The PDK used here is ASAP7 with modified .lib files: the timing, capacitance and power values were changed, while the .lef, .gds and wire RC files are unchanged. All results below are for the modified .lib, and differ from what the original PDK gives.

### config.mk
export PLATFORM = asap7
export DESIGN_NAME = fmc_i2c_init_sequencer
export DESIGN_NICKNAME = d
export VERILOG_FILES = /design/src/rtl/fmc_i2c_init_sequencer.sv
export SDC_FILE = /design/constraint.sdc
export NUM_CORES = 1
export LEC_CHECK = 0
export BUFFER_PORTS_ARGS = -buffer_cell BUFx2_ASAP7_75t_R
export CAP_MARGIN = 15
export CORE_ASPECT_RATIO = 1.1
export CORE_MARGIN = 1.2
export CORE_UTILIZATION = 50
export CORNER = TC
export CTS_CLUSTER_SIZE = 16
export DETAILED_ROUTE_END_ITERATION = 6
export PLACE_DENSITY_LB_ADDON = 0.3
export SETUP_SLACK_MARGIN = 5.0
export SLEW_MARGIN = 5
export SYNTH_ARGS = -nofsm -noshare
export SYNTH_HDL_FRONTEND = slang
export SYNTH_SLANG_ARGS = --single-unit
export TC_NLDM_LIB_FILES = /design/modified/asap7sc7p5t_AO_RVT_TT_nldm_211120.lib /design/modified/asap7sc7p5t_INVBUF_RVT_TT_nldm_220122.lib /design/modified/asap7sc7p5t_OA_RVT_TT_nldm_211120.lib /design/modified/asap7sc7p5t_SIMPLE_RVT_TT_nldm_211120.lib /design/modified/asap7sc7p5t_SEQ_RVT_TT_nldm_220123.lib
export TNS_END_PERCENT = 10
### constraint.sdc
# times in ps, capacitances in fF
create_clock -name CLK -period 310 [get_ports CLK]
set_input_delay 31 -clock CLK [delete_from_list [all_inputs] [get_ports CLK]]
set_output_delay 31 -clock CLK [all_outputs]
set_load 10 [all_outputs]
### src/rtl/fmc_i2c_init_sequencer.sv
// ---------------------------------------------------------------------------
// fmc_i2c_init_sequencer
//
// Purpose:
//   Walks an external write table for the FMC424 I2C bring-up (CPLD mux
//   select followed by SI5338B register loads). It issues one register-write
//   command per table entry to a byte-level I2C master. NACKed entries are
//   retried, an idle gap separates consecutive transactions, and the host
//   sees busy/done/error status.
//
// Optional feature:
//   `define FMC_I2C_SEQ_READBACK_EN to read back every ACKed write
//   (same device/register) and abort on a data mismatch. Without the macro
//   no read phase exists and cmd_rd is tied low.
//
// Ports:
//   CLK        system clock
//   reset      asynchronous, active-high reset
//   start      one-cycle pulse, starts the sequence at entry 0 (IDLE only)
//   tbl_addr   table read address
//   tbl_data   table entry, valid one cycle after tbl_addr
//              [23:17] device, [16] last flag, [15:8] register, [7:0] data
//   cmd_valid  command request to the I2C master
//   cmd_ready  the I2C master accepts the command
//   cmd_dev    7-bit target device address
//   cmd_reg    target register
//   cmd_data   write data
//   cmd_rd     0 = write, 1 = read-back
//   rsp_done   one-cycle pulse, the transaction finished
//   rsp_nack   qualifies rsp_done, 1 = slave NACKed
//   rsp_rdata  read data, valid with rsp_done
//   busy       sequence in progress
//   done       sticky, sequence completed
//   error      sticky, sequence aborted
//   err_index  index of the entry that failed
// ---------------------------------------------------------------------------
module fmc_i2c_init_sequencer #(
  parameter int TBL_AW     = 6,
  parameter int MAX_RETRY  = 3,
  parameter int GAP_CYCLES = 1000
) (
  input  logic              CLK,
  input  logic              reset,
  input  logic              start,
  output logic [TBL_AW-1:0] tbl_addr,
  input  logic [23:0]       tbl_data,
  output logic              cmd_valid,
  input  logic              cmd_ready,
  output logic [6:0]        cmd_dev,
  output logic [7:0]        cmd_reg,
  output logic [7:0]        cmd_data,
  output logic              cmd_rd,
  input  logic              rsp_done,
  input  logic              rsp_nack,
  input  logic [7:0]        rsp_rdata,
  output logic              busy,
  output logic              done,
  output logic              error,
  output logic [TBL_AW-1:0] err_index
);

  // A zero gap still spends one cycle in GAP, so the count saturates at 1.
  localparam int RETRY_W = (MAX_RETRY < 1) ? 1 : $clog2(MAX_RETRY + 1);
  localparam int GAP_LEN = (GAP_CYCLES < 1) ? 1 : GAP_CYCLES;
  localparam int GAP_W   = $clog2(GAP_LEN + 1);

  localparam logic [RETRY_W-1:0] RETRY_MAX = RETRY_W'(MAX_RETRY);
  localparam logic [RETRY_W-1:0] RETRY_ONE = RETRY_W'(1);
  localparam logic [GAP_W-1:0]   GAP_LAST  = GAP_W'(GAP_LEN - 1);
  localparam logic [GAP_W-1:0]   GAP_ONE   = GAP_W'(1);
  localparam logic [TBL_AW-1:0]  ADDR_MAX  = '1;
  localparam logic [TBL_AW-1:0]  ADDR_ONE  = TBL_AW'(1);

  localparam logic [2:0] S_IDLE   = 3'd0;
  localparam logic [2:0] S_FETCH  = 3'd1;
  localparam logic [2:0] S_LATCH  = 3'd2;
  localparam logic [2:0] S_ISSUE  = 3'd3;
  localparam logic [2:0] S_WAIT   = 3'd4;
  localparam logic [2:0] S_GAP    = 3'd5;
  localparam logic [2:0] S_FINISH = 3'd6;
  localparam logic [2:0] S_FAIL   = 3'd7;

  logic [2:0]         state;
  logic [RETRY_W-1:0] retry_cnt;
  logic [GAP_W-1:0]   gap_cnt;
  logic               last_flag;
  logic               retrying;

`ifdef FMC_I2C_SEQ_READBACK_EN
  // Set while the outstanding command is the read-back of the current entry.
  logic rd_phase;
`else
  logic unused_rdata;

  assign cmd_rd       = 1'b0;
  assign unused_rdata = ^rsp_rdata;
`endif

  always_ff @(posedge CLK or posedge reset) begin
    if (reset) begin
      state     <= S_IDLE;
      tbl_addr  <= '0;
      cmd_valid <= 1'b0;
      cmd_dev   <= '0;
      cmd_reg   <= '0;
      cmd_data  <= '0;
      busy      <= 1'b0;
      done      <= 1'b0;
      error     <= 1'b0;
      err_index <= '0;
      retry_cnt <= '0;
      gap_cnt   <= '0;
      last_flag <= 1'b0;
      retrying  <= 1'b0;
`ifdef FMC_I2C_SEQ_READBACK_EN
      cmd_rd    <= 1'b0;
      rd_phase  <= 1'b0;
`endif
    end else begin
      case (state)
        S_IDLE: begin
          if (start) begin
            done      <= 1'b0;
            error     <= 1'b0;
            busy      <= 1'b1;
            tbl_addr  <= '0;
            retry_cnt <= '0;
            retrying  <= 1'b0;
            state     <= S_FETCH;
          end
        end

        // tbl_addr is already on the bus; this cycle covers the ROM latency.
        S_FETCH: begin
          state <= S_LATCH;
        end

        // A retry also enters here: tbl_addr has not moved, so tbl_data still
        // holds the same entry and no new fetch is needed.
        S_LATCH: begin
          cmd_dev   <= tbl_data[23:17];
          last_flag <= tbl_data[16];
          cmd_reg   <= tbl_data[15:8];
          cmd_data  <= tbl_data[7:0];
          cmd_valid <= 1'b1;
`ifdef FMC_I2C_SEQ_READBACK_EN
          cmd_rd    <= 1'b0;
          rd_phase  <= 1'b0;
`endif
          state     <= S_ISSUE;
        end

        // The command stays frozen until the master takes it; responses that
        // arrive here are not for us and are ignored.
        S_ISSUE: begin
          if (cmd_ready) begin
            cmd_valid <= 1'b0;
            state     <= S_WAIT;
          end
        end

        S_WAIT: begin
          if (rsp_done) begin
            if (rsp_nack) begin
              if (retry_cnt < RETRY_MAX) begin
                retry_cnt <= retry_cnt + RETRY_ONE;
                retrying  <= 1'b1;
                gap_cnt   <= '0;
                state     <= S_GAP;
              end else begin
                err_index <= tbl_addr;
                state     <= S_FAIL;
              end
            end
`ifdef FMC_I2C_SEQ_READBACK_EN
            else if (!rd_phase) begin
              cmd_rd    <= 1'b1;
              cmd_valid <= 1'b1;
              rd_phase  <= 1'b1;
              state     <= S_ISSUE;
            end
            else if (rsp_rdata != cmd_data) begin
              err_index <= tbl_addr;
              state     <= S_FAIL;
            end
`endif
            else begin
              retry_cnt <= '0;
              retrying  <= 1'b0;
`ifdef FMC_I2C_SEQ_READBACK_EN
              rd_phase  <= 1'b0;
`endif
              // Running off the end of the table without a last flag must not
              // wrap to entry 0; it ends the sequence as an error instead.
              if (last_flag) begin
                state <= S_FINISH;
              end else if (tbl_addr == ADDR_MAX) begin
                err_index <= tbl_addr;
                state     <= S_FAIL;
              end else begin
                tbl_addr <= tbl_addr + ADDR_ONE;
                gap_cnt  <= '0;
                state    <= S_GAP;
              end
            end
          end
        end

        S_GAP: begin
          if (gap_cnt == GAP_LAST) begin
            state <= retrying ? S_LATCH : S_FETCH;
          end else begin
            gap_cnt <= gap_cnt + GAP_ONE;
          end
        end

        S_FINISH: begin
          done  <= 1'b1;
          busy  <= 1'b0;
          state <= S_IDLE;
        end

        S_FAIL: begin
          error <= 1'b1;
          busy  <= 1'b0;
          state <= S_IDLE;
        end

        default: begin
          state <= S_IDLE;
        end
      endcase
    end
  end

endmodule

### asap7_excerpts/config.mk
# From asap7/config.mk (excerpt)
# The design's config.mk overrides what is set with ?=.
export DONT_USE_CELLS          = *x1p*_ASAP7* *xp*_ASAP7*
export DONT_USE_CELLS          += SDF* ICG*
export IO_PLACER_H             ?= M4
export IO_PLACER_V             ?= M5
export MIN_ROUTING_LAYER       ?= M2
export MIN_CLK_ROUTING_LAYER   ?= M4
export MAX_ROUTING_LAYER       ?= M7
### asap7_excerpts/tech.lef
# From asap7/lef/asap7_tech_1x_201209.lef (excerpt)
LAYER M2
  TYPE ROUTING ;
  DIRECTION HORIZONTAL ;
  WIDTH 0.018 ;
  PITCH 0.045 0.036 ;
END M2
LAYER M3
  TYPE ROUTING ;
  DIRECTION VERTICAL ;
  PITCH 0.036 ;
  WIDTH 0.018 ;
END M3
LAYER M4
  TYPE ROUTING ;
  DIRECTION HORIZONTAL ;
  PITCH 0.048 ;
  WIDTH 0.024 ;
END M4
LAYER M5
  TYPE ROUTING ;
  DIRECTION VERTICAL ;
  PITCH 0.048 ;
  WIDTH 0.024 ;
END M5
LAYER M6
  TYPE ROUTING ;
  DIRECTION HORIZONTAL ;
  PITCH 0.064 ;
  WIDTH 0.032 ;
END M6
LAYER M7
  TYPE ROUTING ;
  DIRECTION VERTICAL ;
  PITCH 0.064 ;
  WIDTH 0.032 ;
  TYPE ROUTING ;
  DIRECTION VERTICAL ;
END M7
# From asap7/lef/asap7sc7p5t_28_R_1x_220121a.lef (excerpt)
SITE asap7sc7p5t
  CLASS CORE ;
  SIZE 0.054 BY 0.270 ;
END asap7sc7p5t
### asap7_excerpts/setRC.tcl
# From asap7/setRC.tcl (excerpt)
# kohm/um and fF/um, for estimates until the routed wires are extracted.
set_layer_rc -layer M2 -resistance 4.62311E-02 -capacitance 1.84542E-01
set_layer_rc -layer M3 -resistance 3.63251E-02 -capacitance 1.53955E-01
set_layer_rc -layer M4 -resistance 2.03083E-02 -capacitance 1.89434E-01
set_layer_rc -layer M5 -resistance 1.93005E-02 -capacitance 1.71593E-01
set_layer_rc -layer M6 -resistance 1.18619E-02 -capacitance 1.76146E-01
set_layer_rc -layer M7 -resistance 1.25311E-02 -capacitance 1.47030E-01
set_wire_rc -signal -resistance 3.23151E-02 -capacitance 1.73323E-01
set_wire_rc -clock -resistance 5.13971E-02 -capacitance 1.44549E-01
### asap7_excerpts/modified/cells.lib
/* modified .lib (not the original values) */
/* Excerpt of the modified library that the flow read. It holds, for a selection of cell families,
   the type with the most instances after synthesis of the first run. Some cells of the worst setup
   path after layout of the first run are included. Delay tables are given for some arcs of that
   path, cut to the rows and columns near its slews and loads. Where several tables fit an arc's
   edges, the slowest sets its delay; tables that set no delay on this path are left out. The other
   tables are samples, cut to their first index points. All files have the units and conditions of
   the first. Everything else is left out. */
/* /design/modified/asap7sc7p5t_AO_RVT_TT_nldm_211120.lib (modified) */
library (asap7sc7p5t_AO_RVT_TT_nldm_211120) {
  delay_model : table_lookup;
  capacitive_load_unit (1,ff);
  leakage_power_unit : "1pW";
  time_unit : "1ps";
  voltage_unit : "1V";
  nom_voltage : 0.7;
  lu_table_template (delay_template_7x7_x1) {
    variable_1 : input_net_transition;
    variable_2 : total_output_net_capacitance;
  }
  cell (AO21x1_ASAP7_75t_R) {
    area : 0.08748;
    leakage_power () {
      value : 300.906;
    }
    pin (Y) {
      direction : output;
      function : "(A1 * A2) + (B)";
      max_capacitance : 46.08;
      timing () {
        related_pin : "A1";
        timing_sense : positive_unate;
        timing_type : combinational;
        cell_rise (delay_template_7x7_x1) {
          index_1 ("5, 10");
          index_2 ("0.72, 1.44, 2.88");
          values ( \
            "24.4013, 29.1907, 37.8934", \
            "26.0227, 30.8097, 39.5045" \
          );
        }
      }
    }
    pin (A1) {
      direction : input;
      capacitance : 0.467061;
    }
    pin (A2) {
      direction : input;
      capacitance : 0.478817;
    }
    pin (B) {
      direction : input;
      capacitance : 0.479419;
    }
  }
}
/* /design/modified/asap7sc7p5t_INVBUF_RVT_TT_nldm_220122.lib (modified) */
library (asap7sc7p5t_INVBUF_RVT_TT_nldm_211120) {
  lu_table_template (delay_template_7x7_x1) {
    variable_1 : input_net_transition;
    variable_2 : total_output_net_capacitance;
  }
  cell (BUFx2_ASAP7_75t_R) {
    area : 0.0729;
    leakage_power () {
      value : 266.031;
    }
    pin (Y) {
      direction : output;
      function : "A";
      max_capacitance : 92.16;
      timing () {
        related_pin : "A";
        timing_sense : positive_unate;
        timing_type : combinational;
        cell_rise (delay_template_7x7_x1) {
          index_1 ("5, 10");
          index_2 ("1.44, 2.88");
          values ( \
            "24.6803, 29.5124", \
            "27.271, 32.0016" \
          );
        }
      }
    }
    pin (A) {
      direction : input;
      capacitance : 0.528936;
    }
  }
  cell (INVx1_ASAP7_75t_R) {
    area : 0.04374;
    leakage_power () {
      value : 67.018;
    }
    pin (Y) {
      direction : output;
      function : "!A";
      max_capacitance : 46.08;
      timing () {
        related_pin : "A";
        timing_sense : negative_unate;
        timing_type : combinational;
        cell_rise (delay_template_7x7_x1) {
          index_1 ("5, 10, 20");
          index_2 ("0.72, 1.44, 2.88");
          values ( \
            "5.87108, 8.36506, 13.2392", \
            "7.39446, 9.87351, 14.716", \
            "9.85422, 12.9783, 17.9899" \
          );
        }
      }
    }
    pin (A) {
      direction : input;
      capacitance : 0.712917;
    }
  }
}
/* /design/modified/asap7sc7p5t_OA_RVT_TT_nldm_211120.lib (modified) */
library (asap7sc7p5t_OA_RVT_TT_nldm_211120) {
  lu_table_template (delay_template_7x7_x1) {
    variable_1 : input_net_transition;
    variable_2 : total_output_net_capacitance;
  }
  power_lut_template (power_template_7x7_x1) {
    variable_1 : input_transition_time;
    variable_2 : total_output_net_capacitance;
  }
  cell (OA211x2_ASAP7_75t_R) {
    area : 0.11664;
    pin (Y) {
      direction : output;
      function : "(A1 * B * C) + (A2 * B * C)";
      max_capacitance : 92.16;
      timing () {
        related_pin : "B";
        timing_sense : positive_unate;
        timing_type : combinational;
        when : "(A1 * A2 * C)";
        cell_fall (delay_template_7x7_x1) {
          index_1 ("40, 80, 160");
          index_2 ("1.44, 2.88");
          values ( \
            "46.7732, 50.6638", \
            "60.4244, 64.4229", \
            "81.2195, 85.756" \
          );
        }
      }
    }
    pin (A1) {
      direction : input;
      capacitance : 0.483211;
    }
    pin (A2) {
      direction : input;
      capacitance : 0.511739;
    }
    pin (B) {
      direction : input;
      capacitance : 0.389874;
    }
    pin (C) {
      direction : input;
      capacitance : 0.400409;
    }
  }
  cell (OA21x2_ASAP7_75t_R) {
    area : 0.10206;
    leakage_power () {
      value : 505.014;
    }
    pin (Y) {
      direction : output;
      function : "(A1 * B) + (A2 * B)";
      max_capacitance : 92.16;
      internal_power () {
        related_pin : "B";
        when : "(!A1 * A2)";
        rise_power (power_template_7x7_x1) {
          index_1 ("5, 10, 20");
          index_2 ("1.44, 2.88");
          values ( \
            "0.0892486, 0.0935615", \
            "0.087346, 0.0915288", \
            "0.0851958, 0.0871322" \
          );
        }
      }
    }
    pin (A1) {
      direction : input;
      capacitance : 0.549137;
    }
    pin (A2) {
      direction : input;
      capacitance : 0.579042;
    }
    pin (B) {
      direction : input;
      capacitance : 0.566927;
    }
  }
  cell (OAI21x1_ASAP7_75t_R) {
    area : 0.11664;
    pin (Y) {
      direction : output;
      function : "(!A1 * !A2) + (!B)";
      max_capacitance : 46.08;
      timing () {
        related_pin : "A2";
        timing_sense : negative_unate;
        timing_type : combinational;
        cell_rise (delay_template_7x7_x1) {
          index_1 ("20, 40, 80");
          index_2 ("2.88, 5.76");
          values ( \
            "22.399, 33.3692", \
            "27.3501, 38.6069", \
            "34.8127, 48.1224" \
          );
        }
      }
    }
    pin (A1) {
      direction : input;
      capacitance : 1.10128;
    }
    pin (A2) {
      direction : input;
      capacitance : 0.942972;
    }
    pin (B) {
      direction : input;
      capacitance : 1.23818;
    }
  }
  cell (OAI22x1_ASAP7_75t_R) {
    area : 0.1458;
    pin (Y) {
      direction : output;
      function : "(!A1 * !A2) + (!B1 * !B2)";
      max_capacitance : 46.08;
      timing () {
        related_pin : "B1";
        timing_sense : negative_unate;
        timing_type : combinational;
        when : "(A1 * A2 * !B2)";
        cell_rise (delay_template_7x7_x1) {
          index_1 ("10, 20");
          index_2 ("0.72, 1.44");
          values ( \
            "13.2276, 16.0162", \
            "15.7502, 18.6032" \
          );
        }
      }
    }
    pin (A1) {
      direction : input;
      capacitance : 1.05957;
    }
    pin (A2) {
      direction : input;
      capacitance : 1.19612;
    }
    pin (B1) {
      direction : input;
      capacitance : 0.968961;
    }
    pin (B2) {
      direction : input;
      capacitance : 1.11057;
    }
  }
}
/* /design/modified/asap7sc7p5t_SIMPLE_RVT_TT_nldm_211120.lib (modified) */
library (asap7sc7p5t_SIMPLE_RVT_TT_nldm_211120) {
  lu_table_template (delay_template_7x7_x1) {
    variable_1 : input_net_transition;
    variable_2 : total_output_net_capacitance;
  }
  power_lut_template (power_template_7x7_x1) {
    variable_1 : input_transition_time;
    variable_2 : total_output_net_capacitance;
  }
  cell (AND3x1_ASAP7_75t_R) {
    area : 0.08748;
    leakage_power () {
      value : 252.908;
    }
    pin (Y) {
      direction : output;
      function : "(A * B * C)";
      max_capacitance : 46.08;
      timing () {
        related_pin : "A";
        timing_sense : positive_unate;
        timing_type : combinational;
        cell_rise (delay_template_7x7_x1) {
          index_1 ("5, 10, 20");
          index_2 ("0.72, 1.44, 2.88");
          values ( \
            "34.388, 40.3264, 50.4821", \
            "36.4224, 42.4351, 52.4741", \
            "40.9222, 46.762, 56.8999" \
          );
        }
      }
    }
    pin (A) {
      direction : input;
      capacitance : 0.489497;
    }
    pin (B) {
      direction : input;
      capacitance : 0.459002;
    }
    pin (C) {
      direction : input;
      capacitance : 0.458401;
    }
  }
  cell (NAND2x1_ASAP7_75t_R) {
    area : 0.08748;
    leakage_power () {
      value : 191.595;
    }
    pin (Y) {
      direction : output;
      function : "(!A) + (!B)";
      max_capacitance : 46.08;
      timing () {
        related_pin : "B";
        timing_sense : negative_unate;
        timing_type : combinational;
        cell_fall (delay_template_7x7_x1) {
          index_1 ("40, 80");
          index_2 ("5.76, 11.52");
          values ( \
            "40.9434, 61.6688", \
            "53.8139, 78.5101" \
          );
        }
      }
      internal_power () {
        related_pin : "B";
        rise_power (power_template_7x7_x1) {
          index_1 ("5, 10");
          index_2 ("0.72, 1.44");
          values ( \
            "0.190017, 0.197576", \
            "0.182542, 0.188464" \
          );
        }
      }
    }
    pin (A) {
      direction : input;
      capacitance : 1.0793;
    }
    pin (B) {
      direction : input;
      capacitance : 1.07946;
    }
  }
  cell (NOR2x1_ASAP7_75t_R) {
    area : 0.08748;
    leakage_power () {
      value : 192.848;
    }
    pin (Y) {
      direction : output;
      function : "(!A * !B)";
      max_capacitance : 46.08;
      timing () {
        related_pin : "A";
        timing_sense : negative_unate;
        timing_type : combinational;
        cell_rise (delay_template_7x7_x1) {
          index_1 ("5, 10");
          index_2 ("0.72, 1.44, 2.88");
          values ( \
            "11.6802, 15.211, 22.1669", \
            "13.5724, 17.1312, 24.1233" \
          );
        }
      }
    }
    pin (A) {
      direction : input;
      capacitance : 0.931265;
    }
    pin (B) {
      direction : input;
      capacitance : 0.945977;
    }
  }
  cell (OR3x1_ASAP7_75t_R) {
    area : 0.08748;
    leakage_power () {
      value : 132.374;
    }
    pin (Y) {
      direction : output;
      function : "(A) + (B) + (C)";
      max_capacitance : 46.08;
    }
    pin (A) {
      direction : input;
      capacitance : 0.697981;
    }
    pin (B) {
      direction : input;
      capacitance : 0.652613;
    }
    pin (C) {
      direction : input;
      capacitance : 0.652951;
    }
  }
  cell (OR5x1_ASAP7_75t_R) {
    area : 0.11664;
    pin (Y) {
      direction : output;
      function : "(A) + (B) + (C) + (D) + (E)";
      max_capacitance : 46.08;
      timing () {
        related_pin : "E";
        timing_sense : positive_unate;
        timing_type : combinational;
        cell_fall (delay_template_7x7_x1) {
          index_1 ("10, 20, 40");
          index_2 ("2.88, 5.76");
          values ( \
            "72.9211, 87.7476", \
            "75.276, 90.1001", \
            "79.3185, 94.1407" \
          );
        }
      }
    }
    pin (A) {
      direction : input;
      capacitance : 0.60966;
    }
    pin (B) {
      direction : input;
      capacitance : 0.554207;
    }
    pin (C) {
      direction : input;
      capacitance : 0.552247;
    }
    pin (D) {
      direction : input;
      capacitance : 0.55299;
    }
    pin (E) {
      direction : input;
      capacitance : 0.597014;
    }
  }
  cell (TIEHIx1_ASAP7_75t_R) {
    area : 0.04374;
    leakage_power () {
      value : 1.25387;
    }
    pin (H) {
      direction : output;
      function : "1";
    }
  }
  cell (XNOR2x2_ASAP7_75t_R) {
    area : 0.16038;
    leakage_power () {
      value : 458.882;
    }
    pin (Y) {
      direction : output;
      function : "(A * B) + (!A * !B)";
      max_capacitance : 92.16;
      timing () {
        related_pin : "A";
        timing_sense : positive_unate;
        timing_type : combinational;
        when : "B";
        cell_rise (delay_template_7x7_x1) {
          index_1 ("5, 10, 20");
          index_2 ("1.44, 2.88, 5.76");
          values ( \
            "28.8239, 33.6883, 42.0421", \
            "30.3436, 35.2075, 43.5629", \
            "33.3028, 38.1505, 46.4748" \
          );
        }
      }
    }
    pin (A) {
      direction : input;
      capacitance : 1.07965;
    }
    pin (B) {
      direction : input;
      capacitance : 1.04379;
    }
  }
}
/* /design/modified/asap7sc7p5t_SEQ_RVT_TT_nldm_220123.lib (modified) */
library (asap7sc7p5t_SEQ_RVT_TT_nldm_220123) {
  lu_table_template (delay_template_7x7) {
    variable_1 : input_net_transition;
    variable_2 : total_output_net_capacitance;
  }
  power_lut_template (passive_power_template_7x1) {
    variable_1 : input_transition_time;
  }
  cell (DFFASRHQNx1_ASAP7_75t_R) {
    area : 0.37908;
    leakage_power () {
      value : 392.435;
    }
    pin (QN) {
      direction : output;
      function : "IQN";
      max_capacitance : 46.08;
      timing () {
        related_pin : "CLK";
        timing_sense : non_unate;
        timing_type : rising_edge;
        cell_fall (delay_template_7x7) {
          index_1 ("20, 40, 80");
          index_2 ("1.44, 2.88, 5.76");
          values ( \
            "56.263, 64.3525, 76.3066", \
            "61.3049, 69.3968, 81.3544", \
            "68.6191, 76.7133, 88.6742" \
          );
        }
      }
    }
    pin (CLK) {
      direction : input;
      capacitance : 0.453641;
      internal_power () {
        when : "(!D * !RESETN * !SETN * !QN)";
        rise_power (passive_power_template_7x1) {
          index_1 ("5, 10, 20");
          values ( \
            "0.224292, 0.221851, 0.217752" \
          );
        }
      }
    }
    pin (D) {
      direction : input;
      capacitance : 0.550445;
    }
    pin (RESETN) {
      direction : input;
      capacitance : 0.724994;
    }
    pin (SETN) {
      direction : input;
      capacitance : 1.05786;
    }
    ff (IQN,IQNN) {
      clear : "!SETN";
      clocked_on : "CLK";
      next_state : "!D";
      preset : "!RESETN";
    }
  }
}
Results with the modified .lib:
Use of the excerpt's cells after synthesis of the first run:

Instances and area
* INVx1: count 61, total area 2.668 sq um
* DFFASRHQNx1: count 56, total area 21.228 sq um
* NAND2x1: count 41, total area 3.587 sq um
* OA21x2: count 40, total area 4.082 sq um
* OAI21x1: count 17, total area 1.983 sq um
* OA211x2: count 12, total area 1.400 sq um
* OR3x1: count 12, total area 1.050 sq um
* AO21x1: count 11, total area 0.962 sq um
* BUFx2: count 9, total area 0.656 sq um
* AND3x1: count 8, total area 0.700 sq um
* OR5x1: count 4, total area 0.467 sq um
* NOR2x1: count 4, total area 0.350 sq um
* OAI22x1: count 2, total area 0.292 sq um
* XNOR2x2: count 1, total area 0.160 sq um
* TIEHIx1: count 1, total area 0.044 sq um
* other types (19): count 53, total area 5.730 sq um
* total: count 332, total area 45.358 sq um

Cell delays on the worst setup path of the routed design of the first run:

With extracted wires. A load is pins plus wire; the timer also models wire resistance, so a delay can differ from the table's value at that load.

* path type: register to register
* launch clock arrival: 91.0 ps

Arcs
* DFFASRHQNx1: arc CLK to QN, edges rise to fall, input wire delay 0.0 ps, slew at the input 76.3 ps, output load 1.59 fF, arc delay 68.7 ps
* OR5x1: arc E to Y, edges fall to fall, input wire delay 0.2 ps, slew at the input 25.9 ps, output load 3.34 fF, arc delay 78.6 ps
* OAI21x1: arc A2 to Y, edges fall to rise, input wire delay 0.4 ps, slew at the input 44.6 ps, output load 4.49 fF, arc delay 34.4 ps
* NAND2x1: arc B to Y, edges rise to fall, input wire delay 0.6 ps, slew at the input 49.5 ps, output load 5.95 fF, arc delay 44.2 ps
* OA211x2: arc B to Y, edges fall to fall, input wire delay 1.2 ps, slew at the input 60.2 ps, output load 1.15 fF, arc delay 52.9 ps
* OAI22x1: arc B1 to Y, edges fall to rise, input wire delay 0.1 ps, slew at the input 14.5 ps, output load 0.73 fF, arc delay 14.4 ps

* arrival: 386.8 ps
* data required time: 380.5 ps
* slack: -6.3 ps

Results with the modified .lib:
==> impl_metrics.tcl, run 1 <==
set metrics [dict create \
    status "finished with violations" \
    violations "setup timing" \
    grt_pass1_wl_mm 1.680 \
    wl_per_cell_um 1.671 \
    r2r_cells 5 \
    setup.worst_path.end_class "flop" \
    worstSetupPathType "reg2reg" \
    yosys_warnings 1 \
    ant_nets 0 \
    rsz0062_at_grt "true" \
    ff2ff_setup_slack_ps -6 \
    ys.flop_type "DFFASRHQNx1" \
    pwr-share-seq_pct 29.0 \
    grt_usage_pct 8.849 \
    hold_class "in2reg" \
    routed_wl_mm 1.004 \
    synth-xor-area-share_pct 0.3536 \
    stdcell_area_um2 61.27 \
    postPlaceCellArea_um2 55.75 \
    cts_tree "done" \
    max_stage_delay_ps 79 \
    worst_slew_pin_slew_ps 220.3 \
    whs_path_depth 4 \
    cts_max_path_buffers 2 \
    slew_headroom_pct 31.16 \
    dp_hpwl_um 675.9 \
    vias 3670 \
    startpoint_type "flop" \
    synth_area_um2 45.36 \
    die-width_um 11.48 \
    cts_made_buffers 5 \
    synth_cells 332 \
    p_sw_mw 0.5583 \
    yosysUniqueCellTypes 34 \
    drt_iter0_drc 148 \
    grt_max_degree 57 \
    wl_m3_um 538 \
    avgSynthCellArea_um2 0.1366 \
    synth_compound_area_share_pct 23.05 \
    cts.clk_slew.worst_paths_ps 79 \
    fin_skew_ps 11.28 \
    slowest_stage "OR5x1" \
    critPathRequiredTime_ps 380 \
    setup_viol 19 \
    start_util_pct 51.75 \
    clock_sinks 56 \
    synth_fa_ha_area_share_pct 0 \
    grt_pass1_vias 3635 \
    p_int_mw 0.4834 \
    first_pass_iters 4 \
    grt-ovfl-total 0 \
    nets 566 \
    gp_congestion 0.5477 \
    syn2layout_area_growth_pct 35.07 \
    core_um2 87.66 \
    power_density_nw_per_um2 17000 \
    synthArstFlopShare_pct 100.0 \
    finalCritPeriodShare_pct 102.0 \
    finalHoldViolCount 0 \
    drc 0 \
    viasPerCell 6.106 \
    final_max_slew_viol_count 0 \
    cp_max_fo 9 \
    r2r_end "gap_cnt[8]" \
    m4_length_um 73 \
    die_y_um 12.39 \
    ios 78 \
    max_cap_violations 0 \
    leakage_nw 95.58 \
    p_clk_share_pct 10.0 \
    arrival_ps 387 \
    drive_above_1_share_pct 45.18 \
    ir_worst_vdd_uv 6019 \
    port_buffers 68 \
    p_comb_share_pct 61.0 \
    fin_ws_ps -6.295 \
    yosysSeqAreaShare_pct 46.80 \
    largest_reg_flops 10 \
    synth_comb_area_leader "compound AO/OA/AOI/OAI gates" \
    synth-simple-area-share_pct 18.48 \
    core.rowCount 36 \
    min_to "cmd_reg[6]" \
    yosys_register_bits 56 \
    m2_length_um 350 \
    htree_levels 2 \
    worstReg2RegStart "tbl_addr[2]" \
    clk_latency_ps 91 \
    layout_min_cycle_time_ps 316.3 \
    fmax_ghz 3.162 \
    antenna_cells 0 \
    swShare_pct 53.59 \
    p_total_mw 1.042 \
    dieArea_um2 142.2 \
    crit_path_cell_trace "OR5x1, OAI21x1, NAND2x1, OA211x2, OAI22x1" \
    cts-root-buf "BUFx2" \
    min_from "tbl_data[14]" \
]
per-stage QoR:
step	hold slack [ps]	setup WS, ps	TNS (ps)	std cells	utilization [%]
6_report	5.768	-6.295	-57.82	601	69.89
5_1_grt	-0.3748	-13.94	-222.1	601	69.89
4_1_cts	4.479	-2.631	-13.28	601	69.54
3_5_place_dp	51.98	-2.030	-6.182	537	63.61
3_3_place_gp	51.53	1.234	0	537	63.61
2_1_floorplan	42.28	-21.76	-341.3	387	-
cell families (layout without fill, tap and decap cells):
kind of cell	Yosys count	after routing
XOR/XNOR	1	1
AND/OR/NAND/NOR	91	91
flip-flops	56	56
AO/OA/AOI/OAI	96	97
buffers and inverters	86	227
other	2	57
placed cells by master, fill, tap and decap left out:
master       instances
AOI21x1              4
AOI22x1              1
TIEHIx1             56
OR5x1                4
TIELOx1              1
BUFx16f              1
AO21x2               2
OR2x2                1
AND5x1               2
OAI22x1              2
OA22x2               1
BUFx10               1
NOR2x1               4
BUFx6f               6
OR4x2                1
OAI21x1             17
AOI211x1             1
AND4x2               1
BUFx2              119
AND2x2               6
INVx1               59
OR4x1                8
NAND2x2              2
XNOR2x2              1
DFFASRHQNx1         56
OR3x1               12
AND2x4               2
AO32x1               4
INVx5                1
AO21x1              12
OR3x2                1
NAND2x1             39
OA21x2              40
BUFx3               37
AND3x1               7
AND3x2               1
OA211x2             12
INVx2                3
AO22x1               1
worst max path at each step:
stage,slack [ps],endpoint,from,depth (start not counted)
after floorplan,-22,gap_cnt[8],gap_cnt[5],7
after global placement,1,gap_cnt[8],state[1],5
after detailed placement,-2,gap_cnt[8],state[1],5
after CTS,-3,gap_cnt[8],tbl_addr[2],5
after global routing,-14,err_index[2],tbl_addr[2],5
final,-6,gap_cnt[8],tbl_addr[2],5
cell usage after synthesis (all sizes together) (2+ instances only):
cell	n	share of area (%)
OR4	9	2.1
OA211	12	3.1
AOI21	4	1.0
INV	61	5.9
NOR2	4	0.77
OR3	13	2.5
BUF	25	5.2
OAI21	17	4.4
AO32	4	1.0
AND5	2	0.51
AND2	8	1.7
NAND2	41	7.9
AND3	8	1.5
OA21	40	9.0
AO21	13	2.6
DFFASRHQN	56	47
OAI22	2	0.64
OR5	4	1.0
area by class of cell:
class	instances	area [um2]
tap	72	2.100
sequential	56	21.23
clock inverter	2	0.1604
clock buffer	6	0.6853
inverter	61	2.697
timing repair buffer	158	12.63
tie	57	2.493
multi-input combinational	189	19.27
fill	463	26.39
metal layers:
metal	track usage, %	share of wire [%]	up-vias
M7	0	0	-
M6	0	0	0
M5	2.764	4.0	0
M4	2.015	7.3	43
M3	19.47	54	222
M2	18.71	35	1980
M1	-	-	1425
critical path, delay by kind of cell (launching register included):
family / cells / cell delay, ps
AND/OR/NAND/NOR: 2 / 123
AO/OA/AOI/OAI: 3 / 102
flip-flops: 1 / 69
repair_timing:
item | CTS | global route
setup buffers | 5 | 0
hold endpoints to repair | 81 | 0
endpoints found under the setup margin | 26 | 39
pin swaps | 6 | 5
resized for setup | 5 | 9
hold buffers | 50 | 0
gates cloned | 1 | 0
power groups by stage:
stage	Clock, mW	Combinational [mW]	Sequential, mW
6_report	0.104	0.636	0.302
5_1_grt	0.110	0.663	0.307
4_1_cts	0.105	0.626	0.300
3_5_place_dp	0	0.605	0.306
3_3_place_gp	0	0.599	0.304
2_1_floorplan	0	0.508	0.295
Power figures use the tool's default switching activity.
==> inputs of run 2 (changes only) <==
CORE_UTILIZATION = 39   (was 50)
Results with the modified .lib:
==> run 2 against run 1 <==
The run ends with hold timing unresolved. Flip-flop and latch count stayed put. Wire length is 0.70% higher. Total power hardly changed. Combinational power hardly changed. Core utilization is 15 points lower. Non-clock buffer count is 1 lower. Largest cell class unchanged. Largest power group unchanged. Highest routed layer unchanged.
==> impl_metrics.tcl, run 2 (synthesis gave the netlist of run 1 again) <==
set metrics [dict create \
    antenna_cells 0 \
    mostFrequentLayoutCells "114 x BUFx2, 59 x INVx1, 56 x DFFASRHQNx1, 56 x TIEHIx1" \
    p_total_mw 1.042 \
    setup.worst_path.end_class "flop" \
    pre_cts_ws_ps 0.03045 \
    syn2layout_area_growth_pct 35.94 \
    finalCritPeriodShare_pct 99.16 \
    leakage_nw 95.55 \
    finalHoldViolCount 24 \
    placed_cells 551 \
    die_y_um 13.71 \
    drive_above_1_share_pct 44.80 \
    m3_usage_pct 14.81 \
    final_common_cell "BUFx2" \
    worst_slew_pin_slew_ps 211.5 \
    violations "hold timing" \
    port_buffers 68 \
    use_m4_pct 1.898 \
    setup_tns_ps 0 \
    fmax_ghz 3.253 \
    gp_congestion 0.5550 \
    drc 0 \
    core.rowCount 41 \
    fin_ws_ps 2.612 \
    grt_busiest_layer "M2" \
    critPathRequiredTime_ps 385 \
    cts_tree "done" \
    grtUsagem2_pct 14.93 \
    clock_sinks 56 \
    slew_headroom_pct 33.92 \
    drt_iter0_drc 118 \
    grt_max_degree 57 \
    ios 78 \
    ir_worst_vdd_uv 7435 \
    arrival_ps 383 \
    fin_skew_ps 5.768 \
    htree_levels 2 \
    vias 3663 \
    cts-root-buf "BUFx4" \
    nets 566 \
    hold_class "in2async" \
    dp_hpwl_um 707.5 \
    dieArea_um2 173.9 \
    layout_min_cycle_time_ps 307.4 \
    ant_nets 0 \
    first_pass_iters 4 \
    start_util_pct 40.15 \
    grt_pass1_vias 3546 \
    final_max_slew_viol_count 0 \
    viasPerCell 5.995 \
    cts_made_buffers 5 \
    max_cap_violations 0 \
    fin_cells 611 \
    cp_max_fo 6 \
    worstSetupPathType "reg2reg" \
    clk_latency_ps 90 \
    grt_usage_pct 6.999 \
    rsz0062_at_grt "true" \
    die-width_um 12.68 \
    setup_viol 0 \
    routed_wl_mm 1.011 \
    startpoint_type "flop" \
    power_density_nw_per_um2 16900 \
    status "finished with violations" \
    wl_per_cell_um 1.655 \
    grt-ovfl-total 0 \
    cts_max_path_buffers 2 \
    grt_pass1_wl_mm 1.645 \
    core_um2 113.0 \
    largest_reg_flops 10 \
    hold_ws_ps -4.544 \
    cts.clk_slew.worst_paths_ps 44 \
]
[run 2: final timing paths]
| kind | from | end | slack (ps) | depth (start not counted) |
|---|---|---|---|---|
| setup / recovery | state[1] | err_index[3] | 3 | 6 |
| hold / removal | reset | cmd_data[1] | -5 | 2 |
| setup reg to reg | state[1] | err_index[3] | 3 | 6 |
| hold reg to reg | cmd_valid | cmd_valid | 52 | 1 |
| max in group asynchronous | reset | state[2] | 267 | 2 |
| min in group CLK | cmd_ready | cmd_valid | 0.6 | 3 |
[run 2: report_power, final]
part / leakage [nW] / internal [mW] / switching [mW]
sequential: 13.1 / 0.239 / 0.0609
clock: 1.86 / 0.0335 / 0.0697
combinational: 80.6 / 0.215 / 0.424
[run 2: cell type report]
class / instances / area [um2]
clock buffers: 6 / 0.6853
clock inverters: 2 / 0.1604
fillers: 611 / 51.32
inverters: 61 / 2.697
multi-input cells: 190 / 19.49
flip-flops and latches: 56 / 21.23
well taps: 82 / 2.391
tie cells: 57 / 2.493
repair buffers: 157 / 12.51
[run 2: timing repair]
action	CTS	global route
setup buffers	1	1
pin swaps	1	2
resized for setup	3	10
endpoints found under the setup margin	18	21
hold buffers	48	0
gates cloned	2	0
hold endpoints to repair	24	0
[run 2: routing by layer]
layer	part of all wire [%]	wire length, um
M6	0	0
M7	0	0
M5	4.4	44
M4	7.1	72
M3	52	527
M2	36	368
[run 2: worst max-delay path, cell delays in order (launching register included)]
cell	delay, ps
DFFASRHQNx1	73
BUFx6f	38
NAND2x1	16
OR4x1	55
AO21x2	62
NAND2x1	23
OA21x2	24
[run 2: stage by stage]
| stage | util, % | area [um2] |
|---|---|---|
| 5_1_grt | 54.57 | 61.66 |
| 3_5_place_dp | 49.92 | 56.40 |
| 6_report | 54.57 | 61.66 |
| 2_1_floorplan | - | 47.82 |
| 4_1_cts | 54.14 | 61.16 |
| 3_3_place_gp | 49.92 | 56.40 |
==> inputs of run 3 (changes only) <==
BUFFER_PORTS_ARGS = -buffer_cell BUFx3_ASAP7_75t_R   (was -buffer_cell BUFx2_ASAP7_75t_R)
Results with the modified .lib:
==> run 3 against run 2 <==
The run now ends clean. Non-clock buffer count grew 4. Sequential share of layout area decreased by 0.53 points. Die area did not move. Wire length is 0.30% lower. Setup slack worse by 2.1 ps. Final area is 1.6% higher. Register-to-register slack worse by 2 ps.
==> impl_metrics.tcl, run 3 (synthesis gave the netlist of run 1 again) <==
set metrics [dict create \
    m2_length_um 377 \
    grt_pass1_vias 3514 \
    wl_m3_um 528 \
    vias 3643 \
    final_common_cell "BUFx3" \
    leakage_nw 100.8 \
    cts_max_path_buffers 2 \
    setup_viol 0 \
    grt_usage_pct 6.915 \
    worst_slew_pin_slew_ps 211.6 \
    final_core_util_pct 55.43 \
    critPathRequiredTime_ps 381 \
    finalCritPeriodShare_pct 99.83 \
    fin_skew_ps 5.576 \
    ios 78 \
    syn2layout_area_growth_pct 38.06 \
    fin_cells 614 \
    grt_max_degree 57 \
    die-width_um 12.68 \
    antenna_cells 0 \
    startpoint_type "flop" \
    grt-ovfl-total 0 \
    fmax_ghz 3.231 \
    drive_above_1_share_pct 45.49 \
    worstSetupPathType "reg2reg" \
    die_y_um 13.71 \
    finalHoldViolCount 0 \
    drt_iter0_drc 76 \
    cp_max_fo 5 \
    power_density_nw_per_um2 16890 \
    drc 0 \
    slowest_stage "OR5x1" \
    m4_length_um 61 \
    rsz0062_at_grt "true" \
    mostFrequentLayoutCells "101 x BUFx3, 59 x INVx1, 56 x DFFASRHQNx1, 56 x TIEHIx1, 52 x BUFx2" \
    first_pass_iters 4 \
    layout_min_cycle_time_ps 309.5 \
    htree_levels 2 \
    fillers 628 \
    cts_made_buffers 5 \
    placed_cells 550 \
    largest_reg_flops 10 \
    hold_class "in2reg" \
    dp_hpwl_um 702.7 \
    start_util_pct 40.15 \
    max_cap_violations 0 \
    nets 569 \
    ant_nets 0 \
    clock_sinks 56 \
    viasPerCell 5.933 \
    core_um2 113.0 \
    port_buffers 68 \
    routed_wl_mm 1.008 \
    core.rowCount 41 \
    max_stage_delay_ps 79 \
    crit_path_cell_trace "OR5x1, OAI21x1, BUFx3, NAND2x1, AO21x1, AOI211x1" \
    final_max_slew_viol_count 0 \
    wl_per_cell_um 1.642 \
    ir_worst_vdd_uv 8065 \
    clk_latency_ps 90 \
    cts_tree "done" \
    arrival_ps 381 \
    grt_pass1_wl_mm 1.610 \
    cts.clk_slew.worst_paths_ps 44 \
    status "complete, no violations" \
    cts-root-buf "BUFx4" \
    dieArea_um2 173.9 \
    gp_congestion 0.5492 \
    setup.worst_path.end_class "flop" \
    slew_headroom_pct 33.88 \
]
-- run 3: routing by layer --
metal	GRT usage, %	part of all wire, %	vias to the layer above
M5	2.367	4.0	0
M2	14.44	37	1999
M3	14.76	52	169
M1	-	-	1431
M4	2.034	6.1	44
M7	0	0	-
M6	0	0	0
-- run 3: worst paths after layout --
path                                    end   startpoint  slack [ps]  cells after the start
worst max-delay path               state[1]  tbl_addr[1]         0.5                      6
worst min-delay path                   done        start          13                      4
worst max register to register     state[1]  tbl_addr[1]         0.5                      6
worst min register to register    cmd_valid    cmd_valid          52                      1
max in group asynchronous       tbl_addr[3]        reset         247                      3
min in group asynchronous       cmd_data[1]        reset          20                      3
-- run 3: stage by stage --
stage               cell area [um2]  power [mW]  setup WS [ps]  TNS, ps  hold WS, ps
finish                        62.62       1.058         0.5336        0        13.17
CTS                           62.21       1.051          1.433        0        10.41
detailed placement            57.30      0.9386         -4.395   -15.79        53.36
global placement              57.30      0.9321        -0.3071  -0.3071        51.83
global route                  62.62       1.098         -13.91   -55.91        9.213
floorplan                     47.82      0.8030         -21.76   -341.3        42.28
-- run 3: cell type report --
cell class	instances	area [um2]	share of cell area, %
well taps	82	2.391	3.818
flip-flops and latches	56	21.23	33.90
repair buffers	161	13.82	22.07
clock buffers	6	0.5832	0.9313
inverters	61	2.697	4.307
clock inverters	2	0.1750	0.2794
tie cells	57	2.493	3.981
multi-input cells	189	19.23	30.71
-- run 3: critical path, delay by kind of cell, from the launching register on --
kind,cells,cell delay [ps]
AO/OA/AOI/OAI,3,94
AND/OR/NAND/NOR,2,91
flip-flops,1,62
buffers and inverters,1,43
-- run 3: timing repair --
action,CTS,global route
hold endpoints to repair,64,0
setup endpoints to repair,18,40
hold buffers,51,0
cloned,1,2
setup buffers,2,0
resized for setup,5,7
pin swaps,6,2
-- run 3: where the power goes --
part | leakage [nW] | internal, mW | switching [mW]
clock network | 1.56 | 0.0282 | 0.0688
registers | 13.1 | 0.239 | 0.0623
logic | 86.1 | 0.234 | 0.425
total | 101 | 0.501 | 0.556
